**src/rtl/sound_pkg.sv**
```systemverilog
// Shared types, widths and the note ROM for the sound-event arbiter.
package sound_pkg;

  localparam int unsigned NUM_REQ = 4;
  localparam int unsigned ID_W    = 2;
  localparam int unsigned HP_W    = 16;
  localparam int unsigned FR_W    = 4;
  localparam int unsigned GAP_W   = 8;

  typedef enum logic [1:0] {IDLE, LOAD, PLAY, GAP} snd_state_t;

  typedef struct packed {
    logic [HP_W-1:0] half_period;
    logic [FR_W-1:0] frames;
  } note_t;

  // Note ROM: frames==0 marks the end of a sequence.
  function automatic note_t get_note(input logic [1:0] id, input logic [1:0] idx);
    note_t n;
    n = '0;
    case ({id, idx})
      4'b00_00: n = {16'd40000, 4'd8};
      4'b00_01: n = {16'd50000, 4'd8};
      4'b00_10: n = {16'd60000, 4'd8};
      4'b01_00: n = {16'd20000, 4'd4};
      4'b01_01: n = {16'd15000, 4'd4};
      4'b01_10: n = {16'd12500, 4'd6};
      4'b10_00: n = {16'd12500, 4'd3};
      4'b10_01: n = {16'd10000, 4'd3};
      4'b11_00: n = {16'd25000, 4'd2};
      default:  n = '0;
    endcase
    return n;
  endfunction

  // Lowest set index wins (index 0 = highest priority).
  function automatic logic [ID_W-1:0] first_set(input logic [NUM_REQ-1:0] v);
    logic [ID_W-1:0] r;
    r = '0;
    for (int i = 3; i >= 0; i--) begin
      if (v[i]) r = ID_W'(i);
    end
    return r;
  endfunction

endpackage

```
**src/rtl/sound_event_arbiter_tone_gen.sv**
```systemverilog
// Square-wave generator: toggles wave every half_period cycles; 0 = rest.
module tone_gen
  import sound_pkg::*;
(
  input  logic            clk,
  input  logic            resetN,
  input  logic            clear,
  input  logic [HP_W-1:0] half_period,
  output logic            wave
);

  logic [HP_W-1:0] cnt_q;

  always_ff @(posedge clk) begin
    if (!resetN) begin
      cnt_q <= '0;
      wave  <= 1'b0;
    end else if (clear || half_period == '0) begin
      cnt_q <= '0;
      wave  <= 1'b0;
    end else if (cnt_q == half_period - HP_W'(1)) begin
      cnt_q <= '0;
      wave  <= ~wave;
    end else begin
      cnt_q <= cnt_q + HP_W'(1);
    end
  end

endmodule

```
**src/rtl/sound_event_arbiter.sv**
```systemverilog
// Fixed-priority, pre-emptive arbiter sharing one buzzer among game sound events.
module sound_event_arbiter
  import sound_pkg::*;
#(
  parameter int unsigned GAP_FRAMES = 1
) (
  input  logic               clk,
  input  logic               resetN,
  input  logic               startOfFrame,
  input  logic               enable,
  input  logic [NUM_REQ-1:0] req,
  output logic               buzzer,
  output logic               busy,
  output logic [ID_W-1:0]    active_id
);

  snd_state_t         state_q, state_d;
  logic [NUM_REQ-1:0] pend_q, pend_d;
  logic [ID_W-1:0]    id_q, id_d;
  logic [1:0]         idx_q, idx_d;
  note_t              note_q, note_d, next_note;
  logic [FR_W-1:0]    fl_q, fl_d;
  logic [GAP_W-1:0]   gap_q, gap_d;
  logic               busy_q;
  logic               grant, advance, tone_clear;
  logic [NUM_REQ-1:0] drop_mask, clr_mask, higher;

  always_ff @(posedge clk) begin
    if (!resetN) begin
      state_q <= IDLE;
      pend_q  <= '0;
      id_q    <= '0;
      idx_q   <= '0;
      note_q  <= '0;
      fl_q    <= '0;
      gap_q   <= '0;
      busy_q  <= 1'b0;
    end else begin
      state_q <= state_d;
      pend_q  <= pend_d;
      id_q    <= id_d;
      idx_q   <= idx_d;
      note_q  <= note_d;
      fl_q    <= fl_d;
      gap_q   <= gap_d;
      busy_q  <= (state_d != IDLE);
    end
  end

  always_comb begin
    state_d   = state_q;
    pend_d    = pend_q;
    id_d      = id_q;
    idx_d     = idx_q;
    note_d    = note_q;
    fl_d      = fl_q;
    gap_d     = gap_q;
    grant     = 1'b0;
    advance   = 1'b0;
    next_note = get_note(id_q, 2'(idx_q + 2'd1));
    higher    = pend_q & NUM_REQ'((NUM_REQ'(1) << id_q) - NUM_REQ'(1));
    drop_mask = (state_q != IDLE) ? NUM_REQ'(NUM_REQ'(1) << id_q) : '0;
    clr_mask  = '0;

    if (!enable) begin
      state_d = IDLE;
      pend_d  = '0;
    end else begin
      case (state_q)
        IDLE: begin
          if (pend_q != '0) begin
            grant   = 1'b1;
            id_d    = first_set(pend_q);
            state_d = LOAD;
          end
        end
        LOAD: begin
          idx_d   = '0;
          note_d  = get_note(id_q, 2'd0);
          fl_d    = note_d.frames;
          state_d = PLAY;
        end
        PLAY: begin
          if (higher != '0) begin
            grant   = 1'b1;
            id_d    = first_set(higher);
            state_d = LOAD;
          end else if (startOfFrame) begin
            if (fl_q <= FR_W'(1)) begin
              if (idx_q == 2'd3 || next_note.frames == '0) begin
                gap_d   = '0;
                state_d = GAP;
              end else begin
                advance = 1'b1;
                idx_d   = 2'(idx_q + 2'd1);
                note_d  = next_note;
                fl_d    = next_note.frames;
              end
            end else begin
              fl_d = FR_W'(fl_q - FR_W'(1));
            end
          end
        end
        GAP: begin
          if (higher != '0) begin
            grant   = 1'b1;
            id_d    = first_set(higher);
            state_d = LOAD;
          end else if (startOfFrame) begin
            if (gap_q == GAP_W'(GAP_FRAMES - 1)) state_d = IDLE;
            else gap_d = GAP_W'(gap_q + GAP_W'(1));
          end
        end
        default: state_d = IDLE;
      endcase

      // New requests beat the grant clear; repeats of the active event are dropped.
      if (grant) clr_mask = NUM_REQ'(NUM_REQ'(1) << id_d);
      pend_d = (pend_q & ~clr_mask) | (req & ~drop_mask);
    end
  end

  // Tone restarts from silence on every note entry and stays silent outside PLAY.
  assign tone_clear = (state_q != PLAY) || (state_d != PLAY) || advance;

  tone_gen u_tone (
    .clk         (clk),
    .resetN      (resetN),
    .clear       (tone_clear),
    .half_period (note_q.half_period),
    .wave        (buzzer)
  );

  assign busy      = busy_q;
  assign active_id = id_q;

endmodule

```
**config.mk**
```make
export PLATFORM = ihp-sg13g2
export DESIGN_NAME = sound_event_arbiter
export DESIGN_NICKNAME = d
export VERILOG_FILES = /design/src/rtl/sound_pkg.sv /design/src/rtl/sound_event_arbiter_tone_gen.sv /design/src/rtl/sound_event_arbiter.sv
export SDC_FILE = /design/constraint.sdc
export NUM_CORES = 1
export LEC_CHECK = 0
export BUFFER_PORTS_ARGS = -buffer_cell sg13g2_buf_1
export CAP_MARGIN = 20
export CELL_PAD_IN_SITES_DETAIL_PLACEMENT = 0
export CELL_PAD_IN_SITES_GLOBAL_PLACEMENT = 1
export CORE_MARGIN = 22
export CORE_UTILIZATION = 53
export CTS_CLUSTER_SIZE = 4
export DETAILED_ROUTE_END_ITERATION = 16
export PLACE_DENSITY_LB_ADDON = 0.1
export SETUP_SLACK_MARGIN = 0.15
export SYNTH_ARGS = -nofsm -noshare
export SYNTH_HDL_FRONTEND = slang
export SYNTH_SLANG_ARGS = --single-unit
```
**constraint.sdc**
```tcl
create_clock -name clk -period 2.8 [get_ports clk]
set_input_delay 0.56 -clock clk [delete_from_list [all_inputs] [get_ports clk]]
set_output_delay 0.56 -clock clk [all_outputs]
set_load 0.02 [all_outputs]
```
Yosys cells after proc, flatten, opt, wreduce, memory -nomap -nowiden
Memory sizes are Yosys's and may differ from the RTL's.
Cells that the tools add are included.
{"block": "word_totals", "reg_bits": 56, "latchBits": 0, "ram_bits": 0, "romBits": 288, "out_inout_bits": 4, "word_cells": 128, "memories": 1}
{"name": "(name not given)", "depth": 16, "word_bits": 18, "rd": 1, "rd_clocked_by_memory_dff": 0, "write_ports": 0, "line_no": "sound_pkg.sv:21", "source": "case ({id, idx})"}
{"block": "op_classes", "n_addsub": 6, "multipliers": 0, "div": 0, "magnitude_cmp": 1, "eq_ne": 19, "shifts": 2, "muxes": 59, "n_bitwise": 8, "n_reduce_logical": 22}
{"cell": "20-bit two-way mux", "n": 4}
{"cell": "20-bit case mux with 4 select lines", "n": 1}
{"cell": "8-bit two-way mux", "n": 7}
{"cell": "2-bit two-way mux", "n": 24}
{"cell": "20-bit case mux with 2 select lines", "n": 1}
{"cell": "4-bit two-way mux", "n": 7}
{"cell": "2-bit inequality test, second input constant", "n": 10}
{"cell": "16-bit by 1-bit adder with 16-bit output, second input constant", "n": 1}
{"cell": "16-bit equality test", "n": 1}
{"cell": "16-bit logical NOT", "n": 1}
{"cell": "8-bit case mux with 2 select lines", "n": 1}
{"cell": "16-bit by 1-bit subtractor with 16-bit output, second input constant", "n": 1}
{"cell": "4-bit AND", "n": 3}
{"cell": "2-bit equality test, second input constant", "n": 5}
{"cell": "1-bit two-way mux", "n": 9}
{"cell": "9-bit AND reduction", "n": 1}
{"cell": "8-bit by 1-bit adder with 8-bit output, second input constant", "n": 1}
{"cell": "8-bit logical NOT", "n": 1}
{"cell": "4-bit NOT", "n": 2}
{"cell": "2-bit case mux with 2 select lines", "n": 2}
{"cell": "2-bit case mux with 4 select lines", "n": 1}
{"cell": "4-bit case mux with 2 select lines", "n": 1}
{"cell": "2-bit nonzero test", "n": 4}
{"cell": "4-bit nonzero test", "n": 2}
{"cell": "18 further kinds", "n": 26}

Longest topological paths before layout
Gate-level depths: netlist (run 1).
{"block": "logic_depth", "depth_word": 16, "ltp_mapped": 10, "mapped_depth_nobuf": 7}

Modules after synthesis
Synthesis (run 1) repeated with hierarchy kept, for this count alone.
{"block": "unflattened", "cells_unflattened": 482, "hier_area_um2": 6976.0}
{"module": "sound_event_arbiter", "instances": 1, "cells_each": 326, "area_each_um2": 4568.4}
{"module": "tone_gen", "instances": 1, "cells_each": 156, "area_each_um2": 2407.7}

Worst setup path after synthesis (run 1)
OpenSTA, ideal clock, no wires.
{"block": "synth_path", "kind": "input -> register", "startpoint": "input port startOfFrame", "endpoint": "register gap_q[3]", "arrival_time_ns": 1.482, "slack_ns": 1.196, "stages": 7, "n_path_buf": 0, "cell_sequence": "inv_1 -> a221oi_1 -> o21ai_1 -> nor4_2 -> nand4_1 -> xor2_1 -> nor2_1"}
{"block": "synth_between", "elab_chain_cells": 2, "elab_cells_between_ends": 3, "cone_classes": "eq/ne (2); reduce/logical (1)"}
{"element": "start: declaration", "line_no": "sound_event_arbiter.sv:9", "source": "input logic startOfFrame,"}
{"element": "2-bit inequality test (no source line)"}
{"element": "9-bit AND reduction (no source line) (*)"}
{"element": "end signal: assignment", "line_no": "sound_event_arbiter.sv:45", "source": "gap_q <= gap_d;"}
{"element": "end: declaration", "line_no": "sound_event_arbiter.sv:23", "source": "logic [GAP_W-1:0] gap_q, gap_d;"}
Mark *: on every way between the ends. The rest lies on a longest branch, timed or not.
A chain may end at the register's enable or synchronous reset.

Worst setup path after layout (run 1)
{"block": "layout_path", "startpoint": "register note_q[6] in the netlist's numbering", "endpoint": "register u_tone.cnt_q[15]"}
{"block": "layout_between", "elab_chain_cells": 3, "elab_cells_between_ends": 5, "cone_classes": "add/sub (1); eq/ne (1); reduce/logical (3)"}
{"element": "start: declaration", "line_no": "sound_event_arbiter.sv:21", "source": "note_t note_q, note_d, next_note;"}
{"element": "start signal: assignment", "line_no": "sound_event_arbiter.sv:43", "source": "note_q <= note_d;"}
{"element": "16-bit by 1-bit subtractor with 16-bit output / 16-bit logical NOT (equally long branches)", "line_no": "sound_event_arbiter_tone_gen.sv:21, sound_event_arbiter_tone_gen.sv:18"}
{"element": "16-bit equality test / 1-bit logical OR (equally long branches)", "line_no": "sound_event_arbiter_tone_gen.sv:21, sound_event_arbiter_tone_gen.sv:18"}
{"element": "3-bit OR reduction (no source line) (*)"}
{"element": "end signal: assignment", "line_no": "sound_event_arbiter_tone_gen.sv:25", "source": "cnt_q <= cnt_q + HP_W'(1);"}
{"element": "end: declaration", "line_no": "sound_event_arbiter_tone_gen.sv:12", "source": "logic [HP_W-1:0] cnt_q;"}
Marks and branches as above.

==> results of run 1 <==
## worst max-delay path: stages (launching register included)
cell	delay (ns)
dfrbpq_1	0.22
nor4_2	0.16
buf_1	0.19
nand4_1	0.17
xnor2_1	0.15
nor3_2	0.10
nand4_1	0.17
o21ai_1	0.40
buf_1	0.30
nor2_2	0.08
## state kept, by name, summed over array words and instances, names as in the netlist
signal,cells
pend_q,4
idx_q,2
gap_q,8
state_q,2
u_tone.cnt_q,16
busy,1
u_tone.wave,1
fl_q,4
active_id,2
note_q,14
## cell usage after synthesis, drive strengths merged
master / instances / area [um^2]
or2: 14 / 132
or3: 3 / 38.1
o21ai: 35 / 318
nor3: 14 / 134
nand2: 33 / 240
nand3b: 1 / 12.7
and4: 4 / 58.1
xnor2: 16 / 232
tiehi: 1 / 7.26
a21o: 3 / 38.1
mux2: 5 / 90.7
nor2: 67 / 523
nor2b: 7 / 63.5
dfrbpq: 54 / 2650
nand2b: 14 / 127
a221oi: 4 / 58.1
nand3: 17 / 154
xor2: 20 / 290
nor4: 8 / 109
nand4: 6 / 65.3
buf: 31 / 287
inv: 19 / 103
and2: 9 / 81.6
a22oi: 13 / 141
and3: 2 / 25.4
or4: 1 / 14.5
a21oi: 41 / 372
## cell usage in the layout, fill, tap and decap left out, drive strengths merged, types with 5 or more instances in the layout
cell type  synthesis  final
nor2              67     67
dfrbpq            54     54
tiehi              1     54
a21oi             41     41
buf               31     37
o21ai             35     35
nand2             33     33
inv               19     21
xor2              20     20
nand3             17     17
xnor2             16     16
nand2b            14     14
nor3              14     14
or2               14     14
a22oi             13     13
and2               9      9
nor4               8      8
nor2b              7      7
nand4              6      6
mux2               5      5
## cells by family (layout without fill, tap and decap cells)
logic type,count (synthesis),in the layout,synth area share
and+or+nand+nor,200,200,0.280
AOI/OAI and AO/OA,96,96,0.146
DFF,54,54,0.416
buffers and inverters,50,58,0.0613
xor gates and xnor gates,36,36,0.0822
muxes,5,5,0.0143
other,1,54,0.00114
## through the flow
stage	utilization	cell area [um^2]	std cells	setup WS, ns
floorplan	-	6750	495	1.20
global placement	0.575	6660	492	0.732
detailed placement	0.575	6660	492	0.753
CTS	0.587	6800	503	0.756
global route	0.587	6800	503	0.530
finish	0.587	6800	503	0.744
## final timing paths
path | start | end | cells after the start
setup / recovery | note_q[6] | u_tone.cnt_q[15] | 9
hold / removal | u_tone.cnt_q[0] | u_tone.cnt_q[0] | 1
setup reg to reg | note_q[6] | u_tone.cnt_q[15] | 9
hold reg to reg | u_tone.cnt_q[0] | u_tone.cnt_q[0] | 1
## layer usage
metal | GRT usage | share of wire | routed length, um | up-vias
Metal1 | - | - | - | 1602
Metal2 | 0.149 | 0.54 | 5570 | 1295
Metal3 | 0.104 | 0.46 | 4720 | 16
Metal4 | 0 | 0.0081 | 84 | 0
Metal5 | 0 | 0 | 0 | -
## layout make-up
type	instances	area (um^2)
Clock buffer	9	131
Multi-Input combinational cell	337	3320
Sequential cell	54	2650
Timing Repair Buffer	28	203
Clock inverter	2	10.9
Inverter	19	103
Tie cell	54	392
Fill cell	682	4780
## report_power, final
group          internal, mW  switching (mW)
Sequential             1.06          0.0139
Combinational        0.0583          0.0867
Clock                 0.121           0.159
Total                  1.24           0.260
==> metrics.txt, run 1 <==
run status=finished clean; number of remaining DRC errors=0; Tmin final=2.06 ns; Root Buffer=buf_4; Fmax=486 MHz; Final Setup Violations=0; pin count of the biggest net entering global routing=9; routed vias/inst=5.79; Resized Gates After CTS=0; Hold Buf Count CTS=0; share of post-route cells with drive strength above 1=0.0497; IO buf count=11; initial DRC count=124; Top-Level Pins=12; WS Path Type=flop to flop; Mapped Avg Cell Area=14.4 um^2; TNS Setup=0 ns; CTS tree=done; die area=0.0236 mm^2; Die Span X=154 um; Initial DRT Pass Iterations=4; Hold WS=0.308 ns; Initial Util=0.549; Gate Count Post-Synth=442; worst hold-check path type=flop to flop; Tot GR Track Use=0.0620; Setup Fix Bufs, Post-CTS=0; Row Count=28; Yosys Warn Count=1; Least-Margin Pin Slew=0.432 ns; NumNets Final=511; clk sinks=54; total power=1.50 mW; via count=2913; Taps Inserted=0; final RePlAce weighted congestion=0.466; max-cap violations=0; Final ANT Viol Nets=0; Final Skew=0.00824 ns; Post-Syn Area=0.00636 mm^2; relative slew slack=0.828; max-fanout violation count=0; RSZ-0062 raised after global routing=no; CTS max path bufs=2; endpoint class of the critical path=flop; count of cell types in the netlist=34; global route overflow=0; Inserted Clock Buffers=9; drt total wl=10400 um; Final Cycle Share=0.734; vias in the first global route=3032; DR WL/cell=20.6 um; R2R Setup Slk=0.74 ns; Die Y=154 um; CORE AREA=0.0116 mm^2; initial antenna violation count=0; htree depth=3; first-pass GRT wire length=17400 um; worst vdd rail ir drop=1.91 mV; sequential share of the synthesized area=0.416; register bit total from synthesis=54; Layout area overhead=6.96%; Final Hold Fails=0; Clk Latency, worst-skew pair=0.23 ns; leakage=309 nW; DP HPWL=8270 um; Pwr Density=220 mW/mm^2; CTS clk-pin slew, worst paths=0.05 ns; Critical Path RT=2.91 ns; Antenna diodes=0; Final Slew Violations=0; Worst EP arrival=2.16 ns; worst-path fanout max=8; Worst Setup Start Kind=flop
Note: power is estimated with default switching activity, not from simulation.
==> run 2, diff against run 1 <==
- CORE_UTILIZATION: 53 -> 45
- clock period: 2.8 -> 1.7 ns (I/O delays scaled with it)
==> metrics.txt, run 2 (synthesis results as in run 1) <==
number of remaining DRC errors=0 (unchanged); vias in the first global route=3089 (was 3032); RSZ-0062 raised after global routing=yes (was no); share of post-route cells with drive strength above 1=0.0985 (was 0.0497); clk sinks=54 (unchanged); drt total wl=11100 um (was 10400 um); biggest regs=u_tone.cnt_q x16, note_q x14, gap_q x8 (unchanged); max-cap violations=0 (unchanged); DR WL Metal4=247 um (was 84 um); Worst Hold Path Cells=3 (was 1); CORE AREA=0.0139 mm^2 (was 0.0116 mm^2); first-pass GRT wire length=18200 um (was 17400 um); DR WL/cell=20.6 um (about the same); CTS tree=done (unchanged); Row Count=31 (was 28); Reg-to-Reg Start=note_q[6] (unchanged); Biggest register=u_tone.cnt_q (unchanged); Pwr Density=353 mW/mm^2 (was 220 mW/mm^2); Critical Path RT=1.82 ns (was 2.91 ns); max FFs per register=16 (unchanged); pin count of the biggest net entering global routing=9 (unchanged); Worst Setup Start Kind=flop (unchanged); CTS max path bufs=2 (unchanged); commonest non-fill, non-tap cell in the layout=tiehi (was nor2_1); Final Cycle Share=0.889 (was 0.734); worst-path fanout max=8 (unchanged); via count=3065 (was 2913); most frequent cells in the layout=tiehi, buf_1, nor2_1 (was nor2_1, dfrbpq_1, tiehi); htree depth=3 (unchanged); Clk Latency, worst-skew pair=0.24 ns (was 0.23 ns); run status=finished clean (unchanged); Final Hold Fails=0 (unchanged); Initial Util=0.458 (was 0.549); wire length on Metal2=6170 um (was 5570 um); TNS Setup=0 ns (unchanged); WS Path Type=flop to flop (unchanged); Least-Margin Pin Slew=0.370 ns (was 0.432 ns); CTS clk-pin slew, worst paths=0.05 ns (about the same); Antenna diodes=0 (unchanged); Final ANT Viol Nets=0 (unchanged); Final Slew Violations=0 (unchanged); Root Buffer=buf_4 (unchanged); NumNets Final=546 (was 511); Tmin final=1.51 ns (was 2.06 ns); worst hold-check path type=input port to flop (was flop to flop); fin util=0.516 (was 0.587); Top-Level Pins=12 (unchanged); Worst EP arrival=1.63 ns (was 2.16 ns); Hold EP=pend_q[2] (was u_tone.cnt_q[0]); worst vdd rail ir drop=3.38 mV (was 1.91 mV); Inserted Clock Buffers=9 (unchanged); Hold WS=0.285 ns (was 0.308 ns); DP HPWL=8460 um (was 8270 um); Fmax=662 MHz (was 486 MHz); Die Y=163 um (was 154 um); Tot GR Track Use=0.0587 (was 0.0620); Initial DRT Pass Iterations=4 (unchanged); max-fanout violation count=0 (unchanged); worst r2r path cells=8 (was 9); endpoint class of the critical path=flop (unchanged); critical hold path startpoint=req[2] (was u_tone.cnt_q[0]); relative slew slack=0.852 (was 0.828); die area=0.0265 mm^2 (was 0.0236 mm^2); IO buf count=11 (unchanged); routed vias/inst=5.70 (was 5.79); Die Span X=163 um (was 154 um); routed wl Metal3=4650 um (was 4720 um); Final Skew=0.00856 ns (was 0.00824 ns); initial DRC count=193 (was 124); global route overflow=0 (unchanged); Taps Inserted=0 (unchanged); leakage=438 nW (was 309 nW); Layout area overhead=12.6% (was 6.96%); Final Setup Violations=0 (unchanged); reg2reg end=u_tone.cnt_q[7] (was u_tone.cnt_q[15]); initial antenna violation count=0 (unchanged); final RePlAce weighted congestion=0.480 (was 0.466); R2R Setup Slk=0.19 ns (was 0.74 ns)
[run 2: cell types whose count changed in the layout (fill, tap and decap cells not counted), moves of 6 or more]
cell,before,now
buf_1,28,53
buf_2,0,7
dfrbpq_1,54,47
dfrbpq_2,0,7
nor2_1,57,51
nor2_2,10,16
[run 2: power by group]
group | internal [mW] | switching [mW]
Combinational | 0.120 | 0.160
Sequential | 1.75 | 0.0198
Clock | 0.199 | 0.279
[run 2: per-stage QoR]
stage	area (um^2)	power, mW	setup slack, ns	std cells
2_1_floorplan	6750	1.98	0.193	495
3_3_place_gp	6800	2.04	0.0730	508
3_5_place_dp	6800	2.04	0.0115	508
4_1_cts	6990	2.54	0.158	522
5_1_grt	7170	2.63	0.0963	538
6_report	7170	2.53	0.189	538
[run 2: how the worst max path moves through the flow]
| stage | end | startpoint | slack, ns | cells past startpoint |
|---|---|---|---|---|
| floorplan | u_tone.cnt_q[7] | note_q[6] | 0.19 | 9 |
| global placement | u_tone.cnt_q[14] | note_q[6] | 0.07 | 9 |
| detailed placement | u_tone.cnt_q[11] | note_q[6] | 0.01 | 9 |
| CTS | u_tone.cnt_q[11] | note_q[7] | 0.16 | 8 |
| global route | u_tone.cnt_q[14] | note_q[6] | 0.1 | 8 |
| finish | u_tone.cnt_q[7] | note_q[6] | 0.19 | 8 |
[run 2: critical path: stages (launching register included)]
cell	delay [ns]
dfrbpq_2	0.20
nor4_2	0.22
nand4_1	0.20
xnor2_1	0.16
nor3_2	0.08
nand4_1	0.15
o21ai_1	0.17
buf_4	0.18
nor2_2	0.04
[run 2: repair_timing]
action,in CTS,in global routing
resized for setup,7,18
pin swaps,4,24
endpoints found under the hold margin,0,0
setup endpoints to repair,14,39
setup buffers,3,16
hold buffers,0,0
[run 2: area by class of cell]
class | count | area [um^2]
clock buffers | 9 | 131
clock inverters | 2 | 10.9
tie cells | 54 | 392
inverters | 19 | 103
fillers | 837 | 6730
multi-input cells | 337 | 3370
flip-flops and latches | 54 | 2660
repair buffers | 63 | 501
[run 2: layer usage]
metal	global-route usage	vias to the layer above	part of all wire
Metal1	-	1671	-
Metal4	0	4	0.022
Metal5	0	-	0.0029
Metal2	0.151	1327	0.56
Metal3	0.0906	63	0.42
